$ cat config.mk
export PLATFORM = ihp-sg13g2
export DESIGN_NAME = imem_loader_flat
export DESIGN_NICKNAME = d
export VERILOG_FILES = /design/src/rtl/imem_loader_if.sv /design/src/rtl/imem_loader.sv /design/src/flat_wrapper.sv
export SDC_FILE = /design/constraint.sdc
export NUM_CORES = 1
export LEC_CHECK = 0
export BUFFER_PORTS_ARGS = -buffer_cell sg13g2_buf_4
export CORE_MARGIN = 20
export CORE_UTILIZATION = 55
export DETAILED_ROUTE_END_ITERATION = 12
export MAX_ROUTING_LAYER = Metal4
export PLACE_DENSITY = 0.79
export SLEW_MARGIN = 30
export SYNTH_ARGS = -nofsm -noshare
export SYNTH_HDL_FRONTEND = slang
export SYNTH_SLANG_ARGS = --single-unit
$ cat constraint.sdc
create_clock -name clk -period 3.9 [get_ports clk]
set_input_delay 0.585 -clock clk [delete_from_list [all_inputs] [get_ports clk]]
set_output_delay 0.585 -clock clk [all_outputs]
set_load 0.02 [all_outputs]
$ cat src/rtl/imem_loader_if.sv
// Byte-stream receive channel and instruction-memory write port of the loader.
// The master side drives the stream; the slave side is the loader itself.
interface imem_loader_if;
  logic [7:0]  rx_data;
  logic        rx_valid;
  logic        rx_ready;
  logic        imem_we;
  logic [31:0] imem_addr;
  logic [31:0] imem_wdata;

  modport master (
    output rx_data, rx_valid,
    input  rx_ready, imem_we, imem_addr, imem_wdata
  );

  modport slave (
    input  rx_data, rx_valid,
    output rx_ready, imem_we, imem_addr, imem_wdata
  );
endinterface

$ cat src/rtl/imem_loader.sv
// Instruction-memory loader: takes a 16-bit word count followed by big-endian words
// from a byte stream, writes them to consecutive word addresses and holds the CPU until done.
module imem_loader #(
  parameter logic [31:0] BASE_ADDR = 32'd0,
  parameter int          MAX_WORDS = 256
) (
  input  logic              clk,
  input  logic              rst_n,
  input  logic              start,
  imem_loader_if.slave      bus,
  output logic              cpu_hold,
  output logic              load_done,
  output logic              load_err,
  output logic [15:0]       words_written
);

  typedef enum logic [2:0] {IDLE, LEN_HI, LEN_LO, DATA, WRITE, DONE, ERR} state_t;

  localparam logic [16:0] MAX_LEN = 17'(MAX_WORDS);

  state_t      state_reg, state_next;
  logic [15:0] length_reg, length_next;
  logic [1:0]  byte_cnt_reg, byte_cnt_next;
  logic [23:0] shift_reg, shift_next;
  logic        rx_ready_reg, rx_ready_next;
  logic        we_reg, we_next;
  logic [31:0] addr_reg, addr_next;
  logic [31:0] wdata_reg, wdata_next;
  logic        hold_reg, hold_next;
  logic        done_reg, done_next;
  logic        err_reg, err_next;
  logic [15:0] words_reg, words_next;
  logic        accept;
  logic [15:0] words_inc;

  assign accept    = bus.rx_valid && rx_ready_reg;
  assign words_inc = words_reg + 16'd1;

  always_ff @(posedge clk or negedge rst_n) begin
    if (!rst_n) begin
      state_reg    <= IDLE;
      length_reg   <= 16'd0;
      byte_cnt_reg <= 2'd0;
      shift_reg    <= 24'd0;
      rx_ready_reg <= 1'b0;
      we_reg       <= 1'b0;
      addr_reg     <= BASE_ADDR;
      wdata_reg    <= 32'd0;
      hold_reg     <= 1'b1;
      done_reg     <= 1'b0;
      err_reg      <= 1'b0;
      words_reg    <= 16'd0;
    end else begin
      state_reg    <= state_next;
      length_reg   <= length_next;
      byte_cnt_reg <= byte_cnt_next;
      shift_reg    <= shift_next;
      rx_ready_reg <= rx_ready_next;
      we_reg       <= we_next;
      addr_reg     <= addr_next;
      wdata_reg    <= wdata_next;
      hold_reg     <= hold_next;
      done_reg     <= done_next;
      err_reg      <= err_next;
      words_reg    <= words_next;
    end
  end

  always_comb begin
    state_next    = state_reg;
    length_next   = length_reg;
    byte_cnt_next = byte_cnt_reg;
    shift_next    = shift_reg;
    we_next       = 1'b0;
    addr_next     = addr_reg;
    wdata_next    = wdata_reg;
    hold_next     = hold_reg;
    done_next     = done_reg;
    err_next      = err_reg;
    words_next    = words_reg;

    case (state_reg)
      IDLE, DONE, ERR: begin
        if (start) begin
          state_next    = LEN_HI;
          done_next     = 1'b0;
          err_next      = 1'b0;
          words_next    = 16'd0;
          byte_cnt_next = 2'd0;
          hold_next     = 1'b1;
        end
      end
      LEN_HI: begin
        if (accept) begin
          length_next = {bus.rx_data, length_reg[7:0]};
          state_next  = LEN_LO;
        end
      end
      LEN_LO: begin
        if (accept) begin
          length_next = {length_reg[15:8], bus.rx_data};
          if (length_next == 16'd0) begin
            state_next = DONE;
            done_next  = 1'b1;
            hold_next  = 1'b0;
          end else if ({1'b0, length_next} > MAX_LEN) begin
            state_next = ERR;
            err_next   = 1'b1;
          end else begin
            state_next = DATA;
          end
        end
      end
      DATA: begin
        if (accept) begin
          shift_next    = {shift_reg[15:0], bus.rx_data};
          byte_cnt_next = byte_cnt_reg + 2'd1;
          // The 4th byte goes straight into the write register so WRITE follows immediately.
          if (byte_cnt_reg == 2'd3) begin
            state_next = WRITE;
            we_next    = 1'b1;
            addr_next  = BASE_ADDR + {16'd0, words_reg};
            wdata_next = {shift_reg, bus.rx_data};
          end
        end
      end
      WRITE: begin
        words_next = words_inc;
        if (words_inc == length_reg) begin
          state_next = DONE;
          done_next  = 1'b1;
          hold_next  = 1'b0;
        end else begin
          state_next = DATA;
        end
      end
      default: state_next = IDLE;
    endcase

    rx_ready_next = (state_next == LEN_HI) || (state_next == LEN_LO) || (state_next == DATA);
  end

  assign bus.rx_ready   = rx_ready_reg;
  assign bus.imem_we    = we_reg;
  assign bus.imem_addr  = addr_reg;
  assign bus.imem_wdata = wdata_reg;
  assign cpu_hold       = hold_reg;
  assign load_done      = done_reg;
  assign load_err       = err_reg;
  assign words_written  = words_reg;

endmodule

$ cat src/flat_wrapper.sv
// flat-port wrapper written by rule: the top's interface ports become plain ports
module imem_loader_flat 
#(
  parameter logic [31:0] BASE_ADDR = 32'd0,
  parameter int          MAX_WORDS = 256
)
  (clk, rst_n, start, cpu_hold, load_done, load_err, words_written, bus_rx_data, bus_rx_valid, bus_rx_ready, bus_imem_we, bus_imem_addr, bus_imem_wdata);
  imem_loader_if bus_i ();
  input  logic clk;
  input  logic rst_n;
  input  logic start;
  output logic cpu_hold;
  output logic load_done;
  output logic load_err;
  output logic [15:0] words_written;
  input wire logic [$bits(bus_i.rx_data)-1:0] bus_rx_data;
  input wire logic [$bits(bus_i.rx_valid)-1:0] bus_rx_valid;
  output wire logic [$bits(bus_i.rx_ready)-1:0] bus_rx_ready;
  output wire logic [$bits(bus_i.imem_we)-1:0] bus_imem_we;
  output wire logic [$bits(bus_i.imem_addr)-1:0] bus_imem_addr;
  output wire logic [$bits(bus_i.imem_wdata)-1:0] bus_imem_wdata;
  assign bus_i.rx_data = bus_rx_data;
  assign bus_i.rx_valid = bus_rx_valid;
  assign bus_rx_ready = bus_i.rx_ready;
  assign bus_imem_we = bus_i.imem_we;
  assign bus_imem_addr = bus_i.imem_addr;
  assign bus_imem_wdata = bus_i.imem_wdata;
  imem_loader #(.BASE_ADDR(BASE_ADDR), .MAX_WORDS(MAX_WORDS)) u_core (.clk(clk), .rst_n(rst_n), .start(start), .bus(bus_i), .cpu_hold(cpu_hold), .load_done(load_done), .load_err(load_err), .words_written(words_written));
endmodule
==> results of run 1 <==
-- path summary, 6_finish.rpt --
path / from / endpoint / slack, ns
max: u_core.words_written[4] / u_core.cpu_hold / 1.98
min: u_core.cpu_hold / u_core.cpu_hold / 0.30
max reg2reg: u_core.words_written[4] / u_core.cpu_hold / 1.98
min reg2reg: u_core.cpu_hold / u_core.cpu_hold / 0.30
max in group asynchronous: rst_n / u_core.words_written[15] / 2.73
min in group asynchronous: rst_n / u_core.bus.imem_wdata[22] / 0.36
-- routing by layer --
layer   wire length (um)  vias to the layer above
Metal1                 -                     2066
Metal2             10400                     1890
Metal3              7570                       85
Metal4               498                        0
Metal5                 0                        -
-- where the power goes --
| part | switching (mW) | internal [mW] | total, mW |
|---|---|---|---|
| registers | 0.194 | 2.11 | 2.31 |
| clock network | 0.369 | 0.618 | 0.988 |
| logic | 0.465 | 0.503 | 0.969 |
-- through the flow --
| stage | hold WS [ns] | instances |
|---|---|---|
| global placement | 0.278 | 584 |
| global route | 0.318 | 647 |
| finish | 0.298 | 647 |
| floorplan | 0.263 | 506 |
| detailed placement | 0.294 | 584 |
| CTS | 0.305 | 647 |
-- cell usage after synthesis (2+ instances only) --
master      n  area share, %
a21o_1      7           0.89
nand3b_1    5           0.63
nand2_1    41            3.0
nand4_1     7           0.76
nor2_1     23            1.7
nor2b_1     7           0.63
xnor2_1     8            1.2
o21ai_1    49            4.4
nand3_1    15            1.4
mux2_1     84             15
dfrbpq_1  114             56
buf_1      27            2.0
nor4_2      3           0.65
buf_4       6           0.87
and4_1      2           0.29
buf_8      10            2.4
nand2b_1   10           0.91
xor2_1      4           0.58
or2_1       3           0.27
and3_1      5           0.63
nor3_1      7           0.63
nor4_1      5           0.54
buf_2       9           0.81
a221oi_1    3           0.43
a22oi_1     2           0.22
and2_1      4           0.36
a21oi_1    14            1.3
inv_1      11           0.60
-- final cells by class --
class / count / area (sq um) / area share (%)
Clock buffer: 49 / 856 / 7.17
Clock inverter: 14 / 76.2 / 0.638
Inverter: 11 / 59.9 / 0.501
Multi-Input combinational cell: 312 / 3720 / 31.2
Sequential cell: 114 / 5580 / 46.7
Tie cell: 16 / 116 / 0.972
Timing Repair Buffer: 131 / 1530 / 12.8
-- critical path, delay by kind of cell (launching register included) --
family | cells | cell delay, ns
simple gates | 5 | 1.23
flops | 1 | 0.24
mux | 1 | 0.23
compound gates | 1 | 0.09
-- cells by family after synthesis --
family	after synthesis	share of synthesized area, %
simple gates	140	12.8
flops	114	55.7
mux	85	15.4
compound gates	75	7.24
buf+inv	64	7.04
xor+xnor	12	1.74
other cells	1	0.0724
==> results.md, run 1 <==
- Cell Area, Placed: 11000 sq um
- Routability cong.: about 0.65
- Max VDD drop: around 5400 uV
- Number of global-route vias before repair: about 4200
- # H-tree levels: 5
- Metal2 GRT Util: a little over a fifth
- Commonest non-fill, non-tap cell in the layout: dfrbpq_1
- Die Height: 175 um
- Port Buffer Count: 80
- Layout cell share with drive strength beyond 1: between 20% and 30%
- Post-synth top flop: dfrbpq_1
- Layout area overhead: 19.2%
- Post-route clock period utilization: approximately half
- Achievable Freq: between 500 and 600 MHz
- CTS tree: done
- Tot Pwr: about 4.3 mW
- Worst-Margin Slew: ~0.44 ns
- Metal3 GRT Util: approximately an eighth
- Post-cts hold buffer count: 0
- Synth Cell Area: 10000 sq um
- Slew HR: slightly above 80%
- Setup CP Type: flop to flop
- WL per Instance: ~28 um
- CTS clk-pin slew, worst paths: 0.03 ns
- Final setup vio count: 0
- Final setup margin: between 1.5 and 2 ns
- Routed WL: roughly 18000 um
- Drt first pass iters: 4
- Vias: 4041
- DR DRC count: 0
- DR vias/cell: roughly 6.2
- Synthesized instance count: slightly below 500
- Final clock skew: approximately 0.0090 ns
- Root Buffer Master: buf_4
- YS warnings: 1
- Post-cts resize count: 0
- Die area: approximately 31000 sq um
- Fin. Hold Viols: 0
- CTS buffer count: 49
- Overflow after GRT: 0
- N_diodes: 0
- Leak Pwr: about 460 nW
- Register bit count reported by yosys: around 110
- GRT Metal4 Usage: less than 1%
- CTS max path bufs: 3
- Max Cap Violations: 0
- Slew Limit Fails: 0
- CP most frequent cell: nand4_1
- First-pass GRT wire length: between 20000 and 30000 um
- Initial DRC Count: about 210
- Status: complete, but fails checks
- RSZ-0062 raised after global routing: no
- Arr. time, crit path: roughly 2.2 ns
- Grt peak-use layer: Metal2
- Max-fanout violation count: 1
- Fin area: about 12000 sq um
- ANT nets after route: 0
- Initial antenna violation count: 0
- # IOs: slightly below 100
- FILL cells: 801
- Initial Utilization: 56.4%
- Hold Path Class: flop to flop
- Die X: 175 um
- Crit path max fanout: 6
- Post-CTS Setup Bufs: 0
- Core area: 17800 sq um
- Core Rows: 35
- Pin count of the biggest net entering global routing: 17
- CP startpoint kind: flop
- Post-Place Worst Slack: 1.77 ns
- Worst-path cell chain: nand4_1 -> nor4_2 -> mux2_1 -> nor4_1 -> nand4_1 -> and2_1 -> o21ai_1
- CP max stage delay: between 0.3 and 0.4 ns
- Reg2Reg Depth: 7
- Layout Utilization: between 60% and 70%
- Skew-Pair Late Insertion Delay: about 0.42 ns
- GRT Overall Usage: approximately 11%
- Max reg flops: 32
- Hold path cells: 2
- Minimum clock period: around 1.9 ns
- Well Taps: 0
- CTS Sinks: 114
- CP endpoint kind: flop
- DP Wirelength: about 14000 um
- Post-synthesis sequential area ratio: about 56%
- Syn avg cell area: a little over 20 sq um
- Worst path required time: around 4.2 ns
- Setup TNS: 0 ns
- Slowest-stage cell, CP: nor4_2
- Failing checks: max-fanout violations
- Commonest cells after routing, fill and taps aside: dfrbpq_1, buf_4, mux2_1, buf_1, o21ai_1
- Synth cell types: 34
- Pwr dens: about 360 nW/um^2
- Nets@finish: approximately 650
(Power assumes the default switching activity.)
==> run 2, diff against run 1 <==
==> constraint.sdc (replaced) <==
create_clock -name clk -period 1.9 [get_ports clk]
set_input_delay 0.285 -clock clk [delete_from_list [all_inputs] [get_ports clk]]
set_output_delay 0.285 -clock clk [all_outputs]
set_load 0.02 [all_outputs]
==> run 2 against run 1 <==
Compared with the run above: the flow still finishes with violations (max-fanout violations); total power increased by 110%; first-iteration DRC count grew 25%; worst hold slack worse by 0.24 ns; routed wire length up 3.5%; global-route usage increased by 0.54 points; die area unchanged; utilization increased by 0.72 points; critical path depth is the same; sequential share of layout area fell by 0.50 points; clock skew up 0.0023 ns.
==> results.md, run 2 (synthesis results as in run 1) <==
- Reg2Reg Depth: 7 (unchanged)
- Worst Hold Endpoint: u_core.length_reg[6] (was u_core.cpu_hold)
- N_diodes: 0 (unchanged)
- RSZ-0062 raised after global routing: no (unchanged)
- Crit path max fanout: 7 (was 6)
- Core Rows: 35 (unchanged)
- Initial DRC Count: 266 (was 213)
- Achievable Freq: 575 MHz (was 522 MHz)
- Final clock skew: 0.0113 ns (was 0.00896 ns)
- Layout cell share with drive strength beyond 1: 21.6% (was 20.9%)
- Overflow after GRT: 0 (unchanged)
- WP buf/inv: 0 (unchanged)
- Slew Limit Fails: 0 (unchanged)
- First-pass GRT wire length: 30100 um (was 28900 um)
- CTS buffer count: 49 (unchanged)
- Arr. time, crit path: 2.02 ns (was 2.20 ns)
- Number of global-route vias before repair: 4343 (was 4202)
- Slowest-stage cell, CP: nand4_1 (was nor4_2)
- CP endpoint kind: flop (unchanged)
- Layout area overhead: 20.5% (was 19.2%)
- CP startpoint kind: flop (unchanged)
- WP depth: 7 (unchanged)
- Fin area: 12100 sq um (was 11900 sq um)
- Post-route clock period utilization: 91.5% (was 49.2%)
- Status: complete, but fails checks (unchanged)
- Pwr dens: 729 nW/um^2 (was 357 nW/um^2)
- WL per Instance: 28.8 um (was 28.5 um)
- # IOs: 97 (unchanged)
- Commonest cells after routing, fill and taps aside: buf_4, dfrbpq_1, mux2_1, buf_1, o21ai_1 (was dfrbpq_1, buf_4, mux2_1, buf_1, o21ai_1)
- Non-Filler Instances: 662 (was 647)
- Final hold slack: 0.0594 ns (was 0.298 ns)
- Setup CP Type: flop to flop (unchanged)
- Worst path required time: 2.19 ns (was 4.19 ns)
- Fin. Hold Viols: 0 (unchanged)
- Top cell family by delay on the critical path: simple AND/OR/NAND/NOR gates (unchanged)
- FILL cells: 783 (was 801)
- Initial Utilization: 56.4% (unchanged)
- ANT nets after route: 0 (unchanged)
- CTS max path bufs: 3 (unchanged)
- Reg-to-Reg End: u_core.load_done (was u_core.cpu_hold)
- R2R Path Start: u_core.words_written[10] (was u_core.words_written[4])
- Die Height: 175 um (unchanged)
- Max Cap Violations: 0 (unchanged)
- Root Buffer Master: buf_4 (unchanged)
- Nets@finish: 662 (was 647)
- Leak Pwr: 452 nW (was 455 nW)
- Hold path cells: 3 (was 2)
- Die X: 175 um (unchanged)
- Pin count of the biggest net entering global routing: 17 (unchanged)
- Routability cong.: 0.649 (was 0.650)
- Port Buffer Count: 80 (unchanged)
- Slew HR: 81.6% (was 82.5%)
- Worst-Margin Slew: 0.461 ns (was 0.438 ns)
- CP max stage delay: 0.27 ns (was 0.32 ns)
- # H-tree levels: 5 (unchanged)
- Placed Cells: 595 (was 584)
- Worst-path cell chain: nand4_1 -> nor4_2 -> mux2_1 -> nor4_1 -> nand4_1 -> and2_1 -> o21ai_1 (unchanged)
- Minimum clock period: 1.74 ns (was 1.92 ns)
- Failing checks: max-fanout violations (unchanged)
- Drt first pass iters: 4 (unchanged)
- GRT Overall Usage: 11.8% (was 11.3%)
- Die area: 30600 sq um (unchanged)
- Final setup vio count: 0 (unchanged)
- Cell Area, Placed: 11100 sq um (was 11000 sq um)
- Well Taps: 0 (unchanged)
- CTS Sinks: 114 (unchanged)
- Skew-Pair Late Insertion Delay: 0.43 ns (was 0.42 ns)
- CTS tree: done (unchanged)
- Initial antenna violation count: 0 (unchanged)
- Routed WL: 19100 um (was 18400 um)
- Worst Min Path Start: bus_rx_data[6] (was u_core.cpu_hold)
- Post-cts hold buffer count: 0 (unchanged)
- Max-fanout violation count: 1 (unchanged)
- DR vias/cell: 6.30 (was 6.25)
- Max reg flops: 32 (unchanged)
- Setup TNS: 0 ns (unchanged)
- CP most frequent cell: nand4_1 (unchanged)
- Hold Path Class: input pin to flop (was flop to flop)
- Core area: 17800 sq um (unchanged)
- Reg2Reg Setup Slack: 0.16 ns (was 1.98 ns)
- DP Wirelength: 14100 um (was 13800 um)
- Max VDD drop: 9950 uV (was 5350 uV)
- Vias: 4171 (was 4041)
- CTS clk-pin slew, worst paths: 0.04 ns (was 0.03 ns)
- Layout Utilization: 67.9% (was 67.2%)
- DR DRC count: 0 (unchanged)
run 2: cell count changes in the layout (fill, tap and decap cells not counted), sizes merged:
cell and delta:
buf +15
run 2: repair_timing:
item,CTS,global route
setup buffers,0,4
endpoints found under the setup margin,0,2
resized for setup,0,0
run 2: power by group:
group          switching, mW  internal, mW
registers              0.410          4.34
clock network          0.762          1.27
logic                  0.983          1.04
total                   2.16          6.65
run 2: area by class of cell:
cell class	count	area (sq um)	share of cell area [%]
clock buffers	49	856	7.09
clock inverters	14	76.2	0.631
inverters	11	59.9	0.496
multi-input cells	312	3720	30.8
flip-flops and latches	114	5580	46.2
tie cells	16	116	0.962
repair buffers	146	1660	13.7
run 2: stage by stage:
| stage | worst slack (ns) | total power, mW |
|---|---|---|
| floorplan | 0.221 | 6.04 |
| global placement | 0.224 | 6.68 |
| detailed placement | 0.159 | 6.77 |
| CTS | 0.103 | 8.82 |
| global route | 0.0389 | 9.18 |
| finish | 0.162 | 8.80 |
run 2: worst register-to-register path, stage by stage, from the launching register on:
cell and delay, ns:
dfrbpq_1 0.26, nand4_1 0.27, nor4_2 0.18, mux2_1 0.20, nor4_1 0.17, nand4_1 0.27, and2_1 0.16, o21ai_1 0.09
run 2: worst max path at each step:
stage,startpoint,to,slack (ns)
final,u_core.words_written[10],u_core.load_done,0.16
after global routing,u_core.words_written[10],u_core.load_done,0.04
after CTS,u_core.words_written[4],u_core.load_done,0.10
after detailed placement,u_core.words_written[4],u_core.cpu_hold,0.16
after global placement,u_core.words_written[4],u_core.load_done,0.22
after floorplan,u_core.words_written[6],u_core.cpu_hold,0.22
run 2: layer usage:
metal	routed length [um]	share of wire, %	up-vias	global-route usage, %
Metal2	10500	55	1964	22.4
Metal3	7920	42	104	12.7
Metal5	0	0	-	-
Metal4	664	3.5	0	0.0885
Metal1	-	-	2103	-
==> run 3, diff against run 2 <==
--- a/config.mk
+++ b/config.mk
@@ -5,12 +5,13 @@
 export SDC_FILE = /design/constraint.sdc
 export NUM_CORES = 1
 export LEC_CHECK = 0
+export ABC_AREA = 1
 export BUFFER_PORTS_ARGS = -buffer_cell sg13g2_buf_4
 export CORE_MARGIN = 20
 export CORE_UTILIZATION = 55
 export DETAILED_ROUTE_END_ITERATION = 12
 export MAX_ROUTING_LAYER = Metal4
-export PLACE_DENSITY = 0.79
+export PLACE_DENSITY = 0.8
 export SLEW_MARGIN = 30
 export SYNTH_ARGS = -nofsm -noshare
 export SYNTH_HDL_FRONTEND = slang
==> run 3 against run 2 <==
Compared with the run above: the flow finishes with violations (max-fanout violations, negative setup slack); maximum frequency down 10%; worst hold slack worse by 0.016 ns; worst setup slack worse by 0.19 ns; critical path depth up 6; critical path type unchanged; largest cell class unchanged.
==> results.md, run 3 <==
- Final setup margin: -0.0313 ns (was 0.162 ns)
- CTS Sinks: 114 (unchanged)
- Reg2Reg Setup Slack: -0.03 ns (was 0.16 ns)
- Final clock skew: 0.00913 ns (was 0.0113 ns)
- Register bit count reported by yosys: 114 (unchanged)
- Failing checks: max-fanout violations, negative setup slack (was max-fanout violations)
- Synth Cell Area: 9470 sq um (was 10000 sq um)
- Layout area overhead: 25.8% (was 20.5%)
- Top cells by area, synth: dfrbpq_1, nand2_1, o21ai_1 (was dfrbpq_1, mux2_1, o21ai_1)
- Comb pwr share: 22.4% (was 23.0%)
- Vias: 4456 (was 4171)
- # H-tree levels: 5 (unchanged)
- R2R Path Start: u_core.words_written[0] (was u_core.words_written[10])
- Layout Utilization: 70.8% (was 67.9%)
- Metal3 WL: 8280 um (was 7920 um)
- Cell-internal power: 6.44 mW (was 6.65 mW)
- Layout cell share with drive strength beyond 1: 21.1% (was 21.6%)
- Slowest-stage cell, CP: nor3_2 (was nand4_1)
- Core Rows: 34 (was 35)
- Hold path cells: 2 (was 3)
- Overflow after GRT: 0 (unchanged)
- Area share of the largest cell type after synthesis: 58.9% (was 55.7%)
- Synthesized instance count: 567 (was 491)
- Hold Path Class: input pin to flop (unchanged)
- YS warnings: 1 (unchanged)
- DR vias/cell: 5.86 (was 6.30)
- Die Height: 171 um (was 175 um)
- Post-synthesis sequential area ratio: 58.9% (was 55.7%)
- Count leader, synth: nand2_1 (was dfrbpq_1)
- Sequential Power Share: 54.0% (was 53.9%)
- FILL cells: 734 (was 783)
- # IOs: 97 (unchanged)
- Worst path required time: 2.21 ns (was 2.19 ns)
- Routed WL: 19100 um (about the same)
- Max VDD drop: 6550 uV (was 9950 uV)
- Slew Limit Fails: 0 (unchanged)
- Post-route clock period utilization: 102% (was 91.5%)
- Non-Filler Instances: 760 (was 662)
- Status: complete, but fails checks (unchanged)
- DP Wirelength: 14000 um (was 14100 um)
- Clock share of power: 23.6% (was 23.1%)
- Final hold slack: 0.0438 ns (was 0.0594 ns)
- Max-fanout violation count: 1 (unchanged)
- Number of global-route vias before repair: 4568 (was 4343)
- Initial Utilization: 56.3% (was 56.4%)
- WP buf/inv: 0 (unchanged)
- Max reg flops: 32 (unchanged)
- Worst-path cell chain: nand2_2 -> nor3_2 -> nand4_1 -> nor3_2 -> nand4_1 -> nor3_2 -> xnor2_1 -> xnor2_1 -> nand3_1 -> nand2_2 -> nand2_2 -> or2_1 -> nand2_1 (was nand4_1 -> nor4_2 -> mux2_1 -> nor4_1 -> nand4_1 -> and2_1 -> o21ai_1)
- CTS max path bufs: 3 (unchanged)
- Setup CP Type: flop to flop (unchanged)
- Arr. time, crit path: 2.24 ns (was 2.02 ns)
- Initial antenna violation count: 0 (unchanged)
- Root Buffer Master: buf_4 (unchanged)
- Max Cap Violations: 0 (unchanged)
- CP max stage delay: 0.22 ns (was 0.27 ns)
- First-pass GRT wire length: 30000 um (was 30100 um)
- Achievable Freq: 518 MHz (was 575 MHz)
- DR DRC count: 0 (unchanged)
- Initial DRC Count: 227 (was 266)
- Fin. Hold Viols: 0 (unchanged)
- Drt first pass iters: 4 (unchanged)
- Post-Place Worst Slack: -0.00762 ns (was 0.159 ns)
- RSZ-0062 raised after global routing: yes (was no)
- Worst-Margin Slew: 0.482 ns (was 0.461 ns)
- N_diodes: 0 (unchanged)
- Switch Pwr: 2.17 mW (was 2.16 mW)
- Port Buffer Count: 80 (unchanged)
- Pin count of the biggest net entering global routing: 17 (unchanged)
- WP depth: 13 (was 7)
- GRT Overall Usage: 12.5% (was 11.8%)
- Switching Share: 25.2% (was 24.5%)
- Top cell family by delay on the critical path: simple AND/OR/NAND/NOR gates (unchanged)
- Leading area contributor after synthesis: dfrbpq_1 (unchanged)
- Post-synth top flop: dfrbpq_1 (unchanged)
- Core area: 16800 sq um (was 17800 sq um)
- Commonest cells after routing, fill and taps aside: buf_4, nand2_1, dfrbpq_1, o21ai_1, inv_1 (was buf_4, dfrbpq_1, mux2_1, buf_1, o21ai_1)
- Well Taps: 0 (unchanged)
- Routability cong.: 0.665 (was 0.649)
- Setup TNS: -0.0865 ns (was 0 ns)
- Metal4 routed WL: 653 um (was 664 um)
- CP endpoint kind: flop (unchanged)
- CTS clk-pin slew, worst paths: 0.04 ns (about the same)
- Worst Min Path Start: start (was bus_rx_data[6])
- Pwr dens: 722 nW/um^2 (was 729 nW/um^2)
- Nets@finish: 760 (was 662)
- Die X: 171 um (was 175 um)
- Skew-Pair Late Insertion Delay: 0.43 ns (about the same)
- Minimum clock period: 1.93 ns (was 1.74 ns)
- Syn avg cell area: 16.7 sq um (was 20.4 sq um)
- Synth top cells by count: nand2_1, dfrbpq_1, o21ai_1, inv_1, buf_1 (was dfrbpq_1, mux2_1, o21ai_1, nand2_1, buf_1)
- Synth cell types: 25 (was 34)
- Placed Cells: 681 (was 595)
- Worst setup path start: u_core.words_written[0] (was u_core.words_written[10])
- Post-cts hold buffer count: 0 (unchanged)
- Commonest non-fill, non-tap cell in the layout: buf_4
- CTS tree: done (unchanged)
- CP startpoint kind: flop (unchanged)
- Slew HR: 80.8% (was 81.6%)
- Crit path max fanout: 4 (was 7)
- CTS buffer count: 49 (unchanged)
- Metal2 WL: 10200 um (was 10500 um)
- Leak Pwr: 399 nW (was 452 nW)
- Final setup vio count: 3 (was 0)
- ANT nets after route: 0 (unchanged)
- WL per Instance: 25.1 um (was 28.8 um)
- Die area: 29300 sq um (was 30600 sq um)
- Reg2Reg Depth: 13 (was 7)
-- run 3: cell types whose count changed after synthesis, moves of 8 or more --
cell / delta
buf_8: -10
mux2_1: -72
buf_1: +12
nand2_1: +78
o21ai_1: +30
a21oi_1: +8
inv_1: +54
nand3_1: +10
-- run 3: power groups by stage --
stage / Sequential, mW / Clock [mW] / Combinational (mW)
floorplan: 4.77 / 0 / 1.03
global placement: 4.67 / 0 / 1.81
detailed placement: 4.68 / 0 / 1.89
CTS: 4.65 / 2.03 / 1.93
global route: 4.71 / 2.16 / 2.13
finish: 4.65 / 2.03 / 1.93
-- run 3: what timing repair did --
item | CTS | global route
gates resized for setup | 1 | 14
pin swaps | 1 | 12
setup buffers | 3 | 13
endpoints found under the setup margin | 2 | 5
-- run 3: cell type report --
cell class	instances	area [sq um]	share of cell area, %
flip-flops and latches	114	5590	46.9
clock inverters	14	76.2	0.639
repair buffers	158	1770	14.9
inverters	65	357	3.00
tie cells	16	116	0.974
multi-input cells	344	3150	26.4
clock buffers	49	856	7.18
-- run 3: layer usage --
layer | GRT usage (%) | part of all wire, %
Metal5 | - | 0
Metal2 | 23.3 | 53
Metal3 | 13.7 | 43
Metal4 | 0 | 3.4
-- run 3: stage by stage --
stage               total power, mW  area (sq um)
finish                         8.61         11900
global route                   9.00         11900
detailed placement             6.57         10800
floorplan                      5.80          9580
CTS                            8.61         11800
global placement               6.48         10800
-- run 3: logic make-up (layout without fill, tap and decap cells) --
group                  Yosys count  after routing  synth area share (%)
AO/OA/AOI/OAI                  104            104                  10.1
AND/OR/NAND/NOR                211            211                  18.1
XOR/XNOR                        17             17                  2.60
flip-flops                     114            114                  58.9
multiplexers                    12             12                  2.30
other                            1             16                0.0766
buffers and inverters          108            286                  7.87
-- run 3: worst paths after layout --
check / end
worst max-delay path: u_core.load_done
worst min-delay path: u_core.load_err
worst max register to register: u_core.load_done
worst min register to register: u_core.shift_reg[9]
max in group asynchronous: u_core.bus.imem_addr[13]
min in group asynchronous: u_core.length_reg[15]
